[src/rtl/and3_bist_ctrl.sv]
// and3_bist_ctrl: built-in self-test controller for a single and3 cell-under-test.
// It drives i0/i1/i2 with eight exhaustive patterns followed by LFSR patterns, waits
// SETTLE cycles, samples q against the expected AND and reports pass/fail, a
// saturating mismatch count and the index of the first failing pattern.
`timescale 1ns/1ps
module and3_bist_ctrl #(
   parameter logic [15:0] SEED   = 16'hACE1,
   parameter int          NPAT   = 256,
   parameter int          CNT_W  = 9,
   parameter int          SETTLE = 1,
   parameter int          ERR_W  = 8
) (
   input  logic             ck,
   input  logic             nrst,
   input  logic             start,
   input  logic             dut_q,
   output logic             dut_i0,
   output logic             dut_i1,
   output logic             dut_i2,
   output logic             busy,
   output logic             done,
   output logic             pass,
   output logic [ERR_W-1:0] err_cnt,
   output logic [CNT_W-1:0] fail_idx
);

   typedef enum logic [2:0] {
      S_IDLE,
      S_DRIVE,
      S_WAIT,
      S_CHECK,
      S_DONE
   } state_t;

   localparam logic [CNT_W-1:0] LAST_IDX  = CNT_W'(NPAT - 1);
   // Patterns below this index are the exhaustive 000..111 sweep.
   localparam logic [CNT_W-1:0] LFSR_IDX  = CNT_W'(8);
   localparam logic [3:0]       SETTLE_L  = 4'(SETTLE);
   localparam logic [15:0]      LFSR_TAPS = 16'hB400;

   state_t            state;
   state_t            state_nxt;

   logic [15:0]       lfsr;
   logic [CNT_W-1:0]  pat_idx;
   logic              first_err;
   logic              exp_q;
   logic [3:0]        wcnt;

   logic              run_load;
   logic              drive_en;
   logic              check_en;
   logic              done_enter;

   logic [2:0]        pat;
   logic              mismatch;
   logic [ERR_W-1:0]  err_nxt;

   // Error counter increment that sticks at all-ones instead of wrapping.
   function automatic logic [ERR_W-1:0] sat_inc(input logic [ERR_W-1:0] v);
      return (&v) ? v : v + ERR_W'(1);
   endfunction

   // One step of the 16-bit right-shifting Galois LFSR, feedback taken from bit 0.
   function automatic logic [15:0] lfsr_step(input logic [15:0] v);
      return {1'b0, v[15:1]} ^ (v[0] ? LFSR_TAPS : 16'h0000);
   endfunction

   assign pat      = (pat_idx < LFSR_IDX) ? pat_idx[2:0] : lfsr[2:0];
   assign mismatch = check_en && (dut_q != exp_q);
   assign err_nxt  = mismatch ? sat_inc(err_cnt) : err_cnt;

   // State register; reset aborts any run in progress.
   always_ff @(posedge ck or negedge nrst) begin
      if (!nrst) begin
         state <= S_IDLE;
      end else begin
         state <= state_nxt;
      end
   end

   // Next-state decode and per-state control strobes.
   always_comb begin
      state_nxt  = state;
      run_load   = 1'b0;
      drive_en   = 1'b0;
      check_en   = 1'b0;
      done_enter = 1'b0;
      case (state)
         S_IDLE, S_DONE: begin
            if (start) begin
               run_load  = 1'b1;
               state_nxt = S_DRIVE;
            end
         end
         S_DRIVE: begin
            drive_en  = 1'b1;
            state_nxt = (SETTLE == 0) ? S_CHECK : S_WAIT;
         end
         S_WAIT: begin
            // wcnt holds the remaining settle cycles including this one.
            if (wcnt <= 4'd1) begin
               state_nxt = S_CHECK;
            end
         end
         S_CHECK: begin
            check_en = 1'b1;
            if (pat_idx == LAST_IDX) begin
               done_enter = 1'b1;
               state_nxt  = S_DONE;
            end else begin
               state_nxt  = S_DRIVE;
            end
         end
         default: begin
            state_nxt = S_IDLE;
         end
      endcase
   end

   // Run bookkeeping, CUT drive and result reporting.
   always_ff @(posedge ck or negedge nrst) begin
      if (!nrst) begin
         dut_i0    <= 1'b0;
         dut_i1    <= 1'b0;
         dut_i2    <= 1'b0;
         busy      <= 1'b0;
         done      <= 1'b0;
         pass      <= 1'b0;
         err_cnt   <= '0;
         fail_idx  <= '0;
         lfsr      <= SEED;
         pat_idx   <= '0;
         first_err <= 1'b0;
      end else begin
         if (run_load) begin
            busy      <= 1'b1;
            done      <= 1'b0;
            pass      <= 1'b0;
            err_cnt   <= '0;
            fail_idx  <= '0;
            first_err <= 1'b0;
            lfsr      <= SEED;
            pat_idx   <= '0;
         end
         if (drive_en) begin
            {dut_i2, dut_i1, dut_i0} <= pat;
         end
         if (check_en) begin
            err_cnt <= err_nxt;
            if (mismatch && !first_err) begin
               fail_idx  <= pat_idx;
               first_err <= 1'b1;
            end
            // The exhaustive sweep leaves the LFSR at SEED for pattern 8.
            if (pat_idx >= LFSR_IDX) begin
               lfsr <= lfsr_step(lfsr);
            end
            if (done_enter) begin
               busy                     <= 1'b0;
               done                     <= 1'b1;
               pass                     <= (err_nxt == '0);
               {dut_i2, dut_i1, dut_i0} <= 3'b000;
            end else begin
               pat_idx <= pat_idx + CNT_W'(1);
            end
         end
      end
   end

   // Expected response and settle counter; only meaningful while a run is active.
   always_ff @(posedge ck) begin
      if (drive_en) begin
         exp_q <= &pat;
         wcnt  <= SETTLE_L;
      end else if (state == S_WAIT) begin
         wcnt  <= wcnt - 4'd1;
      end
   end

endmodule

[config.mk]
export PLATFORM = asap7
export DESIGN_NAME = and3_bist_ctrl
export DESIGN_NICKNAME = d
export VERILOG_FILES = /design/src/rtl/and3_bist_ctrl.sv
export SDC_FILE = /design/constraint.sdc
export NUM_CORES = 1
export LEC_CHECK = 0
export BUFFER_PORTS_ARGS = -buffer_cell BUFx4_ASAP7_75t_R
export CAP_MARGIN = 10
export CORE_ASPECT_RATIO = 0.5
export CORE_MARGIN = 1.5
export CORE_UTILIZATION = 30
export CORNER = TC
export CTS_BUF_LIST = BUFx4_ASAP7_75t_R
export DETAILED_ROUTE_END_ITERATION = 7
export HOLD_SLACK_MARGIN = 3.0
export PLACE_DENSITY = 0.53
export SETUP_SLACK_MARGIN = 10.0
export SLEW_MARGIN = 10
export SYNTH_ARGS = -nofsm -noshare
export SYNTH_HDL_FRONTEND = slang
export SYNTH_SLANG_ARGS = --single-unit
[constraint.sdc]
# times in ps, capacitances in fF
create_clock -name ck -period 740 [get_ports ck]
set_input_delay 148 -clock ck [delete_from_list [all_inputs] [get_ports ck]]
set_output_delay 148 -clock ck [all_outputs]
set_load 2 [all_outputs]
==> results of run 1 <==
stage by stage:
step / instances / setup WS, ps
final: 442 / 377
after global routing: 442 / 364
after CTS: 442 / 374
after detailed placement: 426 / 355
after global placement: 426 / 356
after floorplan: 354 / 391
layout make-up:
cell class                      instances  area share
Sequential cell                        57       0.417
Multi-Input combinational cell        191       0.389
Timing Repair Buffer                   26      0.0523
Tie cell                               52      0.0448
Tap cell                               62      0.0356
Inverter                               38      0.0327
Clock buffer                           12      0.0241
Clock inverter                          4     0.00488
kinds of logic (layout without fill, tap and decap cells):
group                  Yosys count  count (layout)
flip-flops                      57              57
XOR/XNOR                         9               9
buffers and inverters           54              80
AND/OR/NAND/NOR                107             107
AO/OA/AOI/OAI                   75              75
other                            1              52
power groups by stage:
| stage | Clock, mW | Sequential (mW) | Combinational (mW) |
|---|---|---|---|
| 2_1_floorplan | 0 | 0.117 | 0.128 |
| 3_3_place_gp | 0 | 0.129 | 0.135 |
| 3_5_place_dp | 0 | 0.129 | 0.135 |
| 4_1_cts | 0.0649 | 0.127 | 0.135 |
| 5_1_grt | 0.0687 | 0.129 | 0.142 |
| 6_report | 0.0629 | 0.127 | 0.134 |
final timing paths:
check | start | to | depth (start not counted)
worst max-delay path | err_cnt[0]$_DFFE_PN0P_ | err_cnt[0] | 2
worst min-delay path | lfsr[4]$_DFF_PN0_ | lfsr[3]$_DFF_PN0_ | 1
worst max register to register | state[0]$_DFFE_PN0P_ | lfsr[12]$_DFF_PN0_ | 5
worst min register to register | lfsr[4]$_DFF_PN0_ | lfsr[3]$_DFF_PN0_ | 1
max in group asynchronous | nrst | lfsr[6]$_DFF_PN1_ | 1
min in group asynchronous | nrst | err_cnt[3]$_DFFE_PN0P_ | 1
critical path: stages, from the launching register on:
cell and delay [ps]:
DFFASRHQNx1 88, INVx1 31, BUFx4 34
state kept, by name, indices dropped and copies added (netlist names), 3 cells and up:
signal,cells
state,3
lfsr,16
fail_idx,9
err_cnt,8
pat_idx,9
wcnt,4
per-layer routing:
layer | track usage | share of wire | vias up
M7 | 0 | 0 | -
M6 | 0 | 0 | 0
M5 | 0.0159 | 0.034 | 0
M4 | 0.0157 | 0.060 | 25
M3 | 0.0769 | 0.43 | 100
M2 | 0.112 | 0.48 | 1605
M1 | - | - | 1131
cell usage after synthesis:
library cell  count  area [sq um]
DFFASRHQNx1      52          19.7
AOI22x1           1         0.146
XNOR2x2           7          1.12
OR3x1            35          3.06
INVx1            38          1.66
AND2x2           15          1.31
OR4x1             8         0.816
BUFx6f            2         0.292
AND4x2            1         0.117
DFFHQNx1          5          1.46
OAI21x1          27          3.15
NAND2x1           6         0.525
BUFx3             5         0.437
AO21x1           14          1.22
XOR2x1            1         0.175
AND3x1           19          1.66
AOI21x1          13          1.52
AND5x1            1         0.117
BUFx2             9         0.656
OR2x4             1         0.117
TIEHIx1           1        0.0437
XOR2x2            1         0.160
AO32x1            1         0.117
NAND2x2           1         0.146
NOR2x1            8         0.700
OR5x1             4         0.467
OA31x2            1         0.219
OR2x2             4         0.350
AOI211x1          2         0.350
OA211x2           6         0.700
AO22x1            1         0.131
OA21x2            9         0.919
AND4x1            4         0.408
==> results.toml, run 1 <==
[die]
num_rows = 31
io_pins = 27
start_util = 0.308
die_area_sq_um = 233
fp.dieW_microns = 20.1
core_area_sq_um = 143
dieHeight_microns = 11.6

[detailed_routing]
first_iter_violations = 80
first_pass_iters = 3
viasPerCell = 6.47
ant_nets = 0
wl_m3_microns = 359
drt-total-wl_microns = 835
dr_total_vias = 2861
wire_per_inst_microns = 1.89
drc = 0
wl_m4_microns = 50
drt-m2-wl_microns = 397

[power]
switchingPower_mw = 0.125
leakage_nw = 38.6
swShare = 0.386
clkPwrFrac = 0.194
ir_drop_mv = 1.14
combPwrFrac = 0.413
pwr_density_cell_mw_per_mm2 = 6370
power_mw = 0.324
p_int_mw = 0.199
seqPwrFrac = 0.392

[worst_setup_path]
arrival_ps = 215
crit_type = "flip-flop to output pin"
critPathLaunchType = "flip-flop"
crit_fanout = 9
ff2ff_setup_slack_ps = 417
critPathRequiredTime_ps = 592
cp-end-kind = "output pin"

[place]
place_congestion = 0.529
placed_area_sq_um = 49.3
port_buffers = 26
dp_hpwl_microns = 580

[clocking]
hold_buffers = 0
clock_sinks = 57
postCtsSetupRepairBufs = 0
cts_resized = 0
cts_tree = "done"
clk_latency_ps = 61
cts_buffers = 9
cts_root_buffer = "BUFx4"
h-tree-depth = 3
clockBufferDepth = 2
cts.clk_slew.worst_paths_ps = 20

[timing]
hold_viol_final = 0
slew_violations = 0
hold_ws_ps = 52.6
rsz0062_at_grt = "no"
finalSetupViolations = 0
post-route-period-util = 0.490
skew_ps = 4.03
max_slew.worst_pin.slew_ps = 188
fin_crit_ps = 363
slew_headroom = 0.412
setup_tns_ps = 0
clock.fmax_mhz = 2760

[synthesis]
yosys.area_share.adder = 0
ys_ff_latch = 57
postSynthCellCount = 303
yosys_warnings = 1
synth_area_sq_um = 44.0
seq_area_frac_synth = 0.481
synth_xor_xnor_area_share = 0.0331
ys_types = 33
synth_comb_area_leader = "simple AND/OR/NAND/NOR gates"
synth_compound_area_frac = 0.193
avgSynthCellArea_sq_um = 0.145
synth-simple-area-share = 0.223

[final_layout]
stdcell_area_sq_um = 50.8
diodes = 0
utilization = 0.355
multi_input_area_sq_um = 19.7
regArea_sq_um = 21.2
final_cell_mix = "DFFASRHQNx1, TIEHIx1, INVx1, BUFx4, OR3x1"
num-nets-final = 379
area_growth_pct = 15.4
drive_gt1_frac = 0.232
n_fill_cell = 702

[global_route]
grt_overflow = 0
grt_max_degree = 53
grt_pass1_vias = 2627
grt_pass1_wl_mm = 1.34
grt_usage = 0.0448

[worst_hold_path]
hp-class = "flip-flop to flip-flop"

[run]
cap_violations = 0

[outcome]
status = "completed"
No activity file was read; power rests on OpenSTA's default activity.
==> inputs of run 2 (changes only) <==
Settings changed: PLACE_DENSITY 0.53 to 0.54.
Clock period 740 ps to 300 ps, I/O delays scaled along.
==> run 2 against run 1 <==
Compared with the run above:
- sequential cell count stayed put
- via count grew 5.5%
- largest power group unchanged
- utilization grew 1.2 points
- highest routed layer unchanged
- wire length grew 4.8%
- register-to-register slack worse by 400 ps
- sequential share of layout area decreased by 1.4 points
==> results.toml, run 2 (synthesis gave the netlist of run 1 again) <==
[final_layout]
n_fill_cell = 718
multi_input_area_sq_um = 19.7
top_regs = "lfsr (16), fail_idx (9), pat_idx (9)"
regMostFlops = "lfsr"
largest_reg_flops = 16
regArea_sq_um = 21.2
area_growth_pct = 19.3
diodes = 0
drive_gt1_frac = 0.269
num-nets-final = 401
final_cell_mix = "DFFASRHQNx1, TIEHIx1, INVx1, OR3x1, BUFx4"

[die]
start_util = 0.308
fp.dieW_microns = 20.1
core_area_sq_um = 143
die_area_sq_um = 233
io_pins = 27
num_rows = 31
dieHeight_microns = 11.6

[global_route]
grt_max_degree = 45
grt_pass1_vias = 2881
grt_pass1_wl_mm = 1.44
grt_overflow = 0
grt_usage = 0.0476

[timing]
setup_tns_ps = 0
finalSetupViolations = 0
skew_ps = 4.24
rsz0062_at_grt = "no"
max_slew.worst_pin.slew_ps = 133
hold_ws_ps = 10.9
fin_crit_ps = 281
clock.fmax_mhz = 3560
hold_viol_final = 0
slew_headroom = 0.585
slew_violations = 0
post-route-period-util = 0.936

[worst_setup_path]
reg2reg_from = "err_cnt[1]$_DFFE_PN0P_"
arrival_ps = 336
crit_fanout = 5
crit_path_frequent_cell = "OR5x1"
ff2ff_setup_slack_ps = 19
setup.worst_path.start = "err_cnt[1]$_DFFE_PN0P_"
cpPeakStageDelay_ps = 75
critPathSlowestCell = "DFFASRHQNx1"
crit_type = "flip-flop to flip-flop"
worst_r2r_endpoint = "err_cnt[6]$_DFFE_PN0P_"
worstPathCellList = "OR5x1 -> OR5x1 -> OR3x1 -> OA211x2"
cp-end-kind = "flip-flop"
r2r_cells = 4
critPathLaunchType = "flip-flop"
critPathRequiredTime_ps = 355

[clocking]
cts_buffers = 9
clockBufferDepth = 2
clk_latency_ps = 61
hold_buffers = 0
h-tree-depth = 3
cts.clk_slew.worst_paths_ps = 21
cts_root_buffer = "BUFx4"
clock_sinks = 57
cts_tree = "done"
postCtsSetupRepairBufs = 0
cts_resized = 0

[detailed_routing]
drc = 0
drt-total-wl_microns = 875
dr_total_vias = 3019
first_pass_iters = 3
wl_m4_microns = 55
first_iter_violations = 47
drt-m2-wl_microns = 405
wl_m3_microns = 388
wire_per_inst_microns = 1.89
ant_nets = 0
viasPerCell = 6.52

[place]
place_congestion = 0.556
dp_hpwl_microns = 625
port_buffers = 26

[worst_hold_path]
hp-class = "input port to async pin"

[power]
leakage_nw = 42.0
ir_drop_mv = 3.12
pwr_density_cell_mw_per_mm2 = 15500

[run]
cap_violations = 0

[outcome]
status = "completed"
==> run 2: cell count changes in the layout (fill, tap and decap cells not counted), sizes merged <==
cell | before | now
BUF | 38 | 57
INV | 42 | 44
==> run 2: how the worst max path moves through the flow <==
| stage | slack [ps] | endpoint | depth (start not counted) |
|---|---|---|---|
| after floorplan | 23 | lfsr[14]$_DFF_PN0_ | 6 |
| after global placement | 22 | pass$_DFF_PN0_ | 6 |
| after detailed placement | 18 | pass$_DFF_PN0_ | 6 |
| after CTS | 23 | err_cnt[6]$_DFFE_PN0P_ | 4 |
| after global routing | 15 | err_cnt[6]$_DFFE_PN0P_ | 4 |
| final | 19 | err_cnt[6]$_DFFE_PN0P_ | 4 |
==> run 2: where the power goes <==
| part | switching, mW | internal [mW] |
|---|---|---|
| clock network | 0.0814 | 0.0584 |
| registers | 0.0432 | 0.248 |
| logic | 0.191 | 0.190 |
==> run 2: final cells by class <==
type,count,share of cell area
Tie cell,52,0.0433
Clock inverter,6,0.00639
Inverter,38,0.0317
Sequential cell,57,0.403
Multi-Input combinational cell,191,0.376
Timing Repair Buffer,48,0.0872
Tap cell,62,0.0345
Clock buffer,9,0.0175
==> run 2: worst max-delay path, delay by kind of cell (launching register included) <==
| family | cells | cell delay [ps] |
|---|---|---|
| and+or+nand+nor | 3 | 165 |
| AOI/OAI and AO/OA | 1 | 33 |
| DFF | 1 | 75 |
==> run 2: layer usage <==
layer | up-vias | track usage | part of all wire
M5 | 0 | 0.0150 | 0.030
M1 | 1174 | - | -
M4 | 27 | 0.0164 | 0.063
M2 | 1709 | 0.116 | 0.46
M3 | 109 | 0.0855 | 0.44
M7 | - | 0 | 0
M6 | 0 | 0 | 0
==> run 2: metrics by stage <==
| step | std cells | setup slack, ps | power (mW) | util | cell area [sq um] |
|---|---|---|---|---|---|
| 2_1_floorplan | 354 | 22.6 | 0.604 | - | 46.2 |
| 3_3_place_gp | 448 | 21.9 | 0.679 | 0.359 | 51.2 |
| 3_5_place_dp | 448 | 17.7 | 0.680 | 0.359 | 51.2 |
| 4_1_cts | 463 | 23.3 | 0.820 | 0.367 | 52.5 |
| 5_1_grt | 463 | 14.9 | 0.849 | 0.367 | 52.5 |
| 6_report | 463 | 19.3 | 0.812 | 0.367 | 52.5 |
==> inputs of run 3 (changes only) <==
Settings changed: CORE_UTILIZATION 30 to 34, PLACE_DENSITY 0.54 to 0.59.
==> run 3 against run 2 <==
Compared with the run above:
- critical path depth unchanged
- non-clock buffer count did not move
- final area rose by 0.33%
- hold slack improved by 6.2 ps
- setup slack worse by 1.6 ps
- combinational power is 1% lower
- global-route usage rose by 0.32 points
- final cell count fell by 0.65%
- first-iteration DRC count grew 34%
- sequential share of layout area shrank 0.13 points
- sequential power about the same
- critical path type unchanged
- highest routed layer unchanged
==> results.toml, run 3 (synthesis gave the netlist of run 1 again) <==
[outcome]
status = "completed"

[final_layout]
regMostFlops = "lfsr"
area_growth_pct = 19.7
final_cell_mix = "DFFASRHQNx1, TIEHIx1, BUFx4, INVx1, OR3x1"
drive_gt1_frac = 0.274
num-nets-final = 401
diodes = 0
largest_reg_flops = 16
n_fill_cell = 653
stdcell_area_sq_um = 52.6
top_regs = "lfsr (16), fail_idx (9), pat_idx (9)"

[die]
dieHeight_microns = 11.0
start_util = 0.350
fp.dieW_microns = 19.1
core_area_sq_um = 126
num_rows = 29
die_area_sq_um = 211
io_pins = 27

[clocking]
cts_tree = "done"
clk_latency_ps = 61
clockBufferDepth = 2
clock_sinks = 57
hold_buffers = 0
cts_resized = 0
h-tree-depth = 3
cts_root_buffer = "BUFx4"
cts.clk_slew.worst_paths_ps = 19
cts_buffers = 9

[worst_setup_path]
worst_r2r_endpoint = "err_cnt[6]$_DFFE_PN0P_"
arrival_ps = 336
critPathRequiredTime_ps = 353
critPathLaunchType = "flip-flop"
cp-end-kind = "flip-flop"
r2r_cells = 4
reg2reg_from = "err_cnt[0]$_DFFE_PN0P_"
crit_end = "err_cnt[6]$_DFFE_PN0P_"
crit_type = "flip-flop to flip-flop"
ff2ff_setup_slack_ps = 18
setup.worst_path.start = "err_cnt[0]$_DFFE_PN0P_"
crit_fanout = 6

[detailed_routing]
first_pass_iters = 3
drt-total-wl_microns = 839
viasPerCell = 6.59
dr_total_vias = 3032
drc = 0
ant_nets = 0
wire_per_inst_microns = 1.82
first_iter_violations = 63

[global_route]
grt-busiest-layer = "M2"
grt_pass1_wl_mm = 1.38
grt_pass1_vias = 2777
grt_overflow = 0
grt_max_degree = 53
grt_usage = 0.0508
grt_use_m4 = 0.0176
use_m3 = 0.0865
use_m2 = 0.130

[power]
p_int_mw = 0.521
swShare = 0.375
combPwrFrac = 0.453
ir_drop_mv = 4.84
clkPwrFrac = 0.195
seqPwrFrac = 0.353
pwr_density_cell_mw_per_mm2 = 15800
switchingPower_mw = 0.313
leakage_nw = 42.5

[timing]
max_slew.worst_pin.slew_ps = 145
finalSetupViolations = 0
slew_headroom = 0.546
post-route-period-util = 0.941
slew_violations = 0
clock.fmax_mhz = 3540
setup_tns_ps = 0
rsz0062_at_grt = "no"
skew_ps = 3.89
fin_crit_ps = 282
hold_viol_final = 0

[place]
dp_hpwl_microns = 589
placed_area_sq_um = 51.0
port_buffers = 26
place_congestion = 0.538

[worst_hold_path]
hp-class = "input port to async pin"

[run]
cap_violations = 0
==> run 3: cell types whose count changed in the layout (fill, tap and decap cells not counted), sizes merged <==
| cell | delta |
|---|---|
| INV | -4 |
| BUF | +5 |
==> run 3: repair_timing <==
item | 4_1_cts | 5_1_grt
endpoints found under the hold margin | 0 | 0
setup buffers | 0 | 1
endpoints found under the setup margin | 0 | 2
==> run 3: power by group through the flow <==
stage / combinational, mW / clock [mW] / sequential (mW)
finish: 0.377 / 0.162 / 0.294
CTS: 0.374 / 0.166 / 0.296
global route: 0.398 / 0.174 / 0.297
floorplan: 0.315 / 0 / 0.289
detailed placement: 0.373 / 0 / 0.301
global placement: 0.371 / 0 / 0.301
==> run 3: cell type report <==
cell class                 count  area (sq um)  share of cell area
timing repair buffer          48          4.58              0.0870
tie                           52          2.27              0.0432
multi-input combinational    191          19.7               0.375
tap                           58          1.69              0.0321
clock buffer                  14          1.43              0.0271
sequential                    57          21.2               0.402
inverter                      38          1.66              0.0316
clock inverter                 2         0.117             0.00222
==> run 3: stage by stage <==
step / std cells / hold WS [ps] / total power [mW] / utilization / setup slack, ps
after global routing: 460 / 20.9 / 0.869 / 0.419 / 14.1
after CTS: 459 / 22.8 / 0.836 / 0.419 / 15.4
after detailed placement: 443 / 55.6 / 0.673 / 0.406 / 12.2
after global placement: 443 / 55.2 / 0.672 / 0.406 / 13.0
final: 460 / 17.1 / 0.834 / 0.419 / 17.7
after floorplan: 354 / 33.3 / 0.604 / - / 22.6
==> run 3: worst min-delay path by stage <==
stage                           start                      to  slack (ps)  cells after the start
floorplan                        nrst       lfsr[0]$_DFF_PN1_          33                      0
global placement    lfsr[5]$_DFF_PN1_       lfsr[4]$_DFF_PN0_          55                      1
detailed placement  lfsr[5]$_DFF_PN1_       lfsr[4]$_DFF_PN0_          56                      1
CTS                              nrst  err_cnt[3]$_DFFE_PN0P_          23                      1
global route                     nrst  err_cnt[1]$_DFFE_PN0P_          21                      1
finish                           nrst  err_cnt[1]$_DFFE_PN0P_          17                      1
==> run 3: worst max-delay path, cell delays in order, from the launching register on <==
cell and delay (ps):
DFFASRHQNx1 79, OR5x1 58, OR5x1 63, OR3x1 40
OA211x2 33
==> run 3: routing by layer <==
layer | part of all wire | routed length (microns)
M3 | 0.46 | 382
M2 | 0.45 | 378
M5 | 0.029 | 24
M7 | 0 | 0
M6 | 0 | 0
M4 | 0.064 | 54
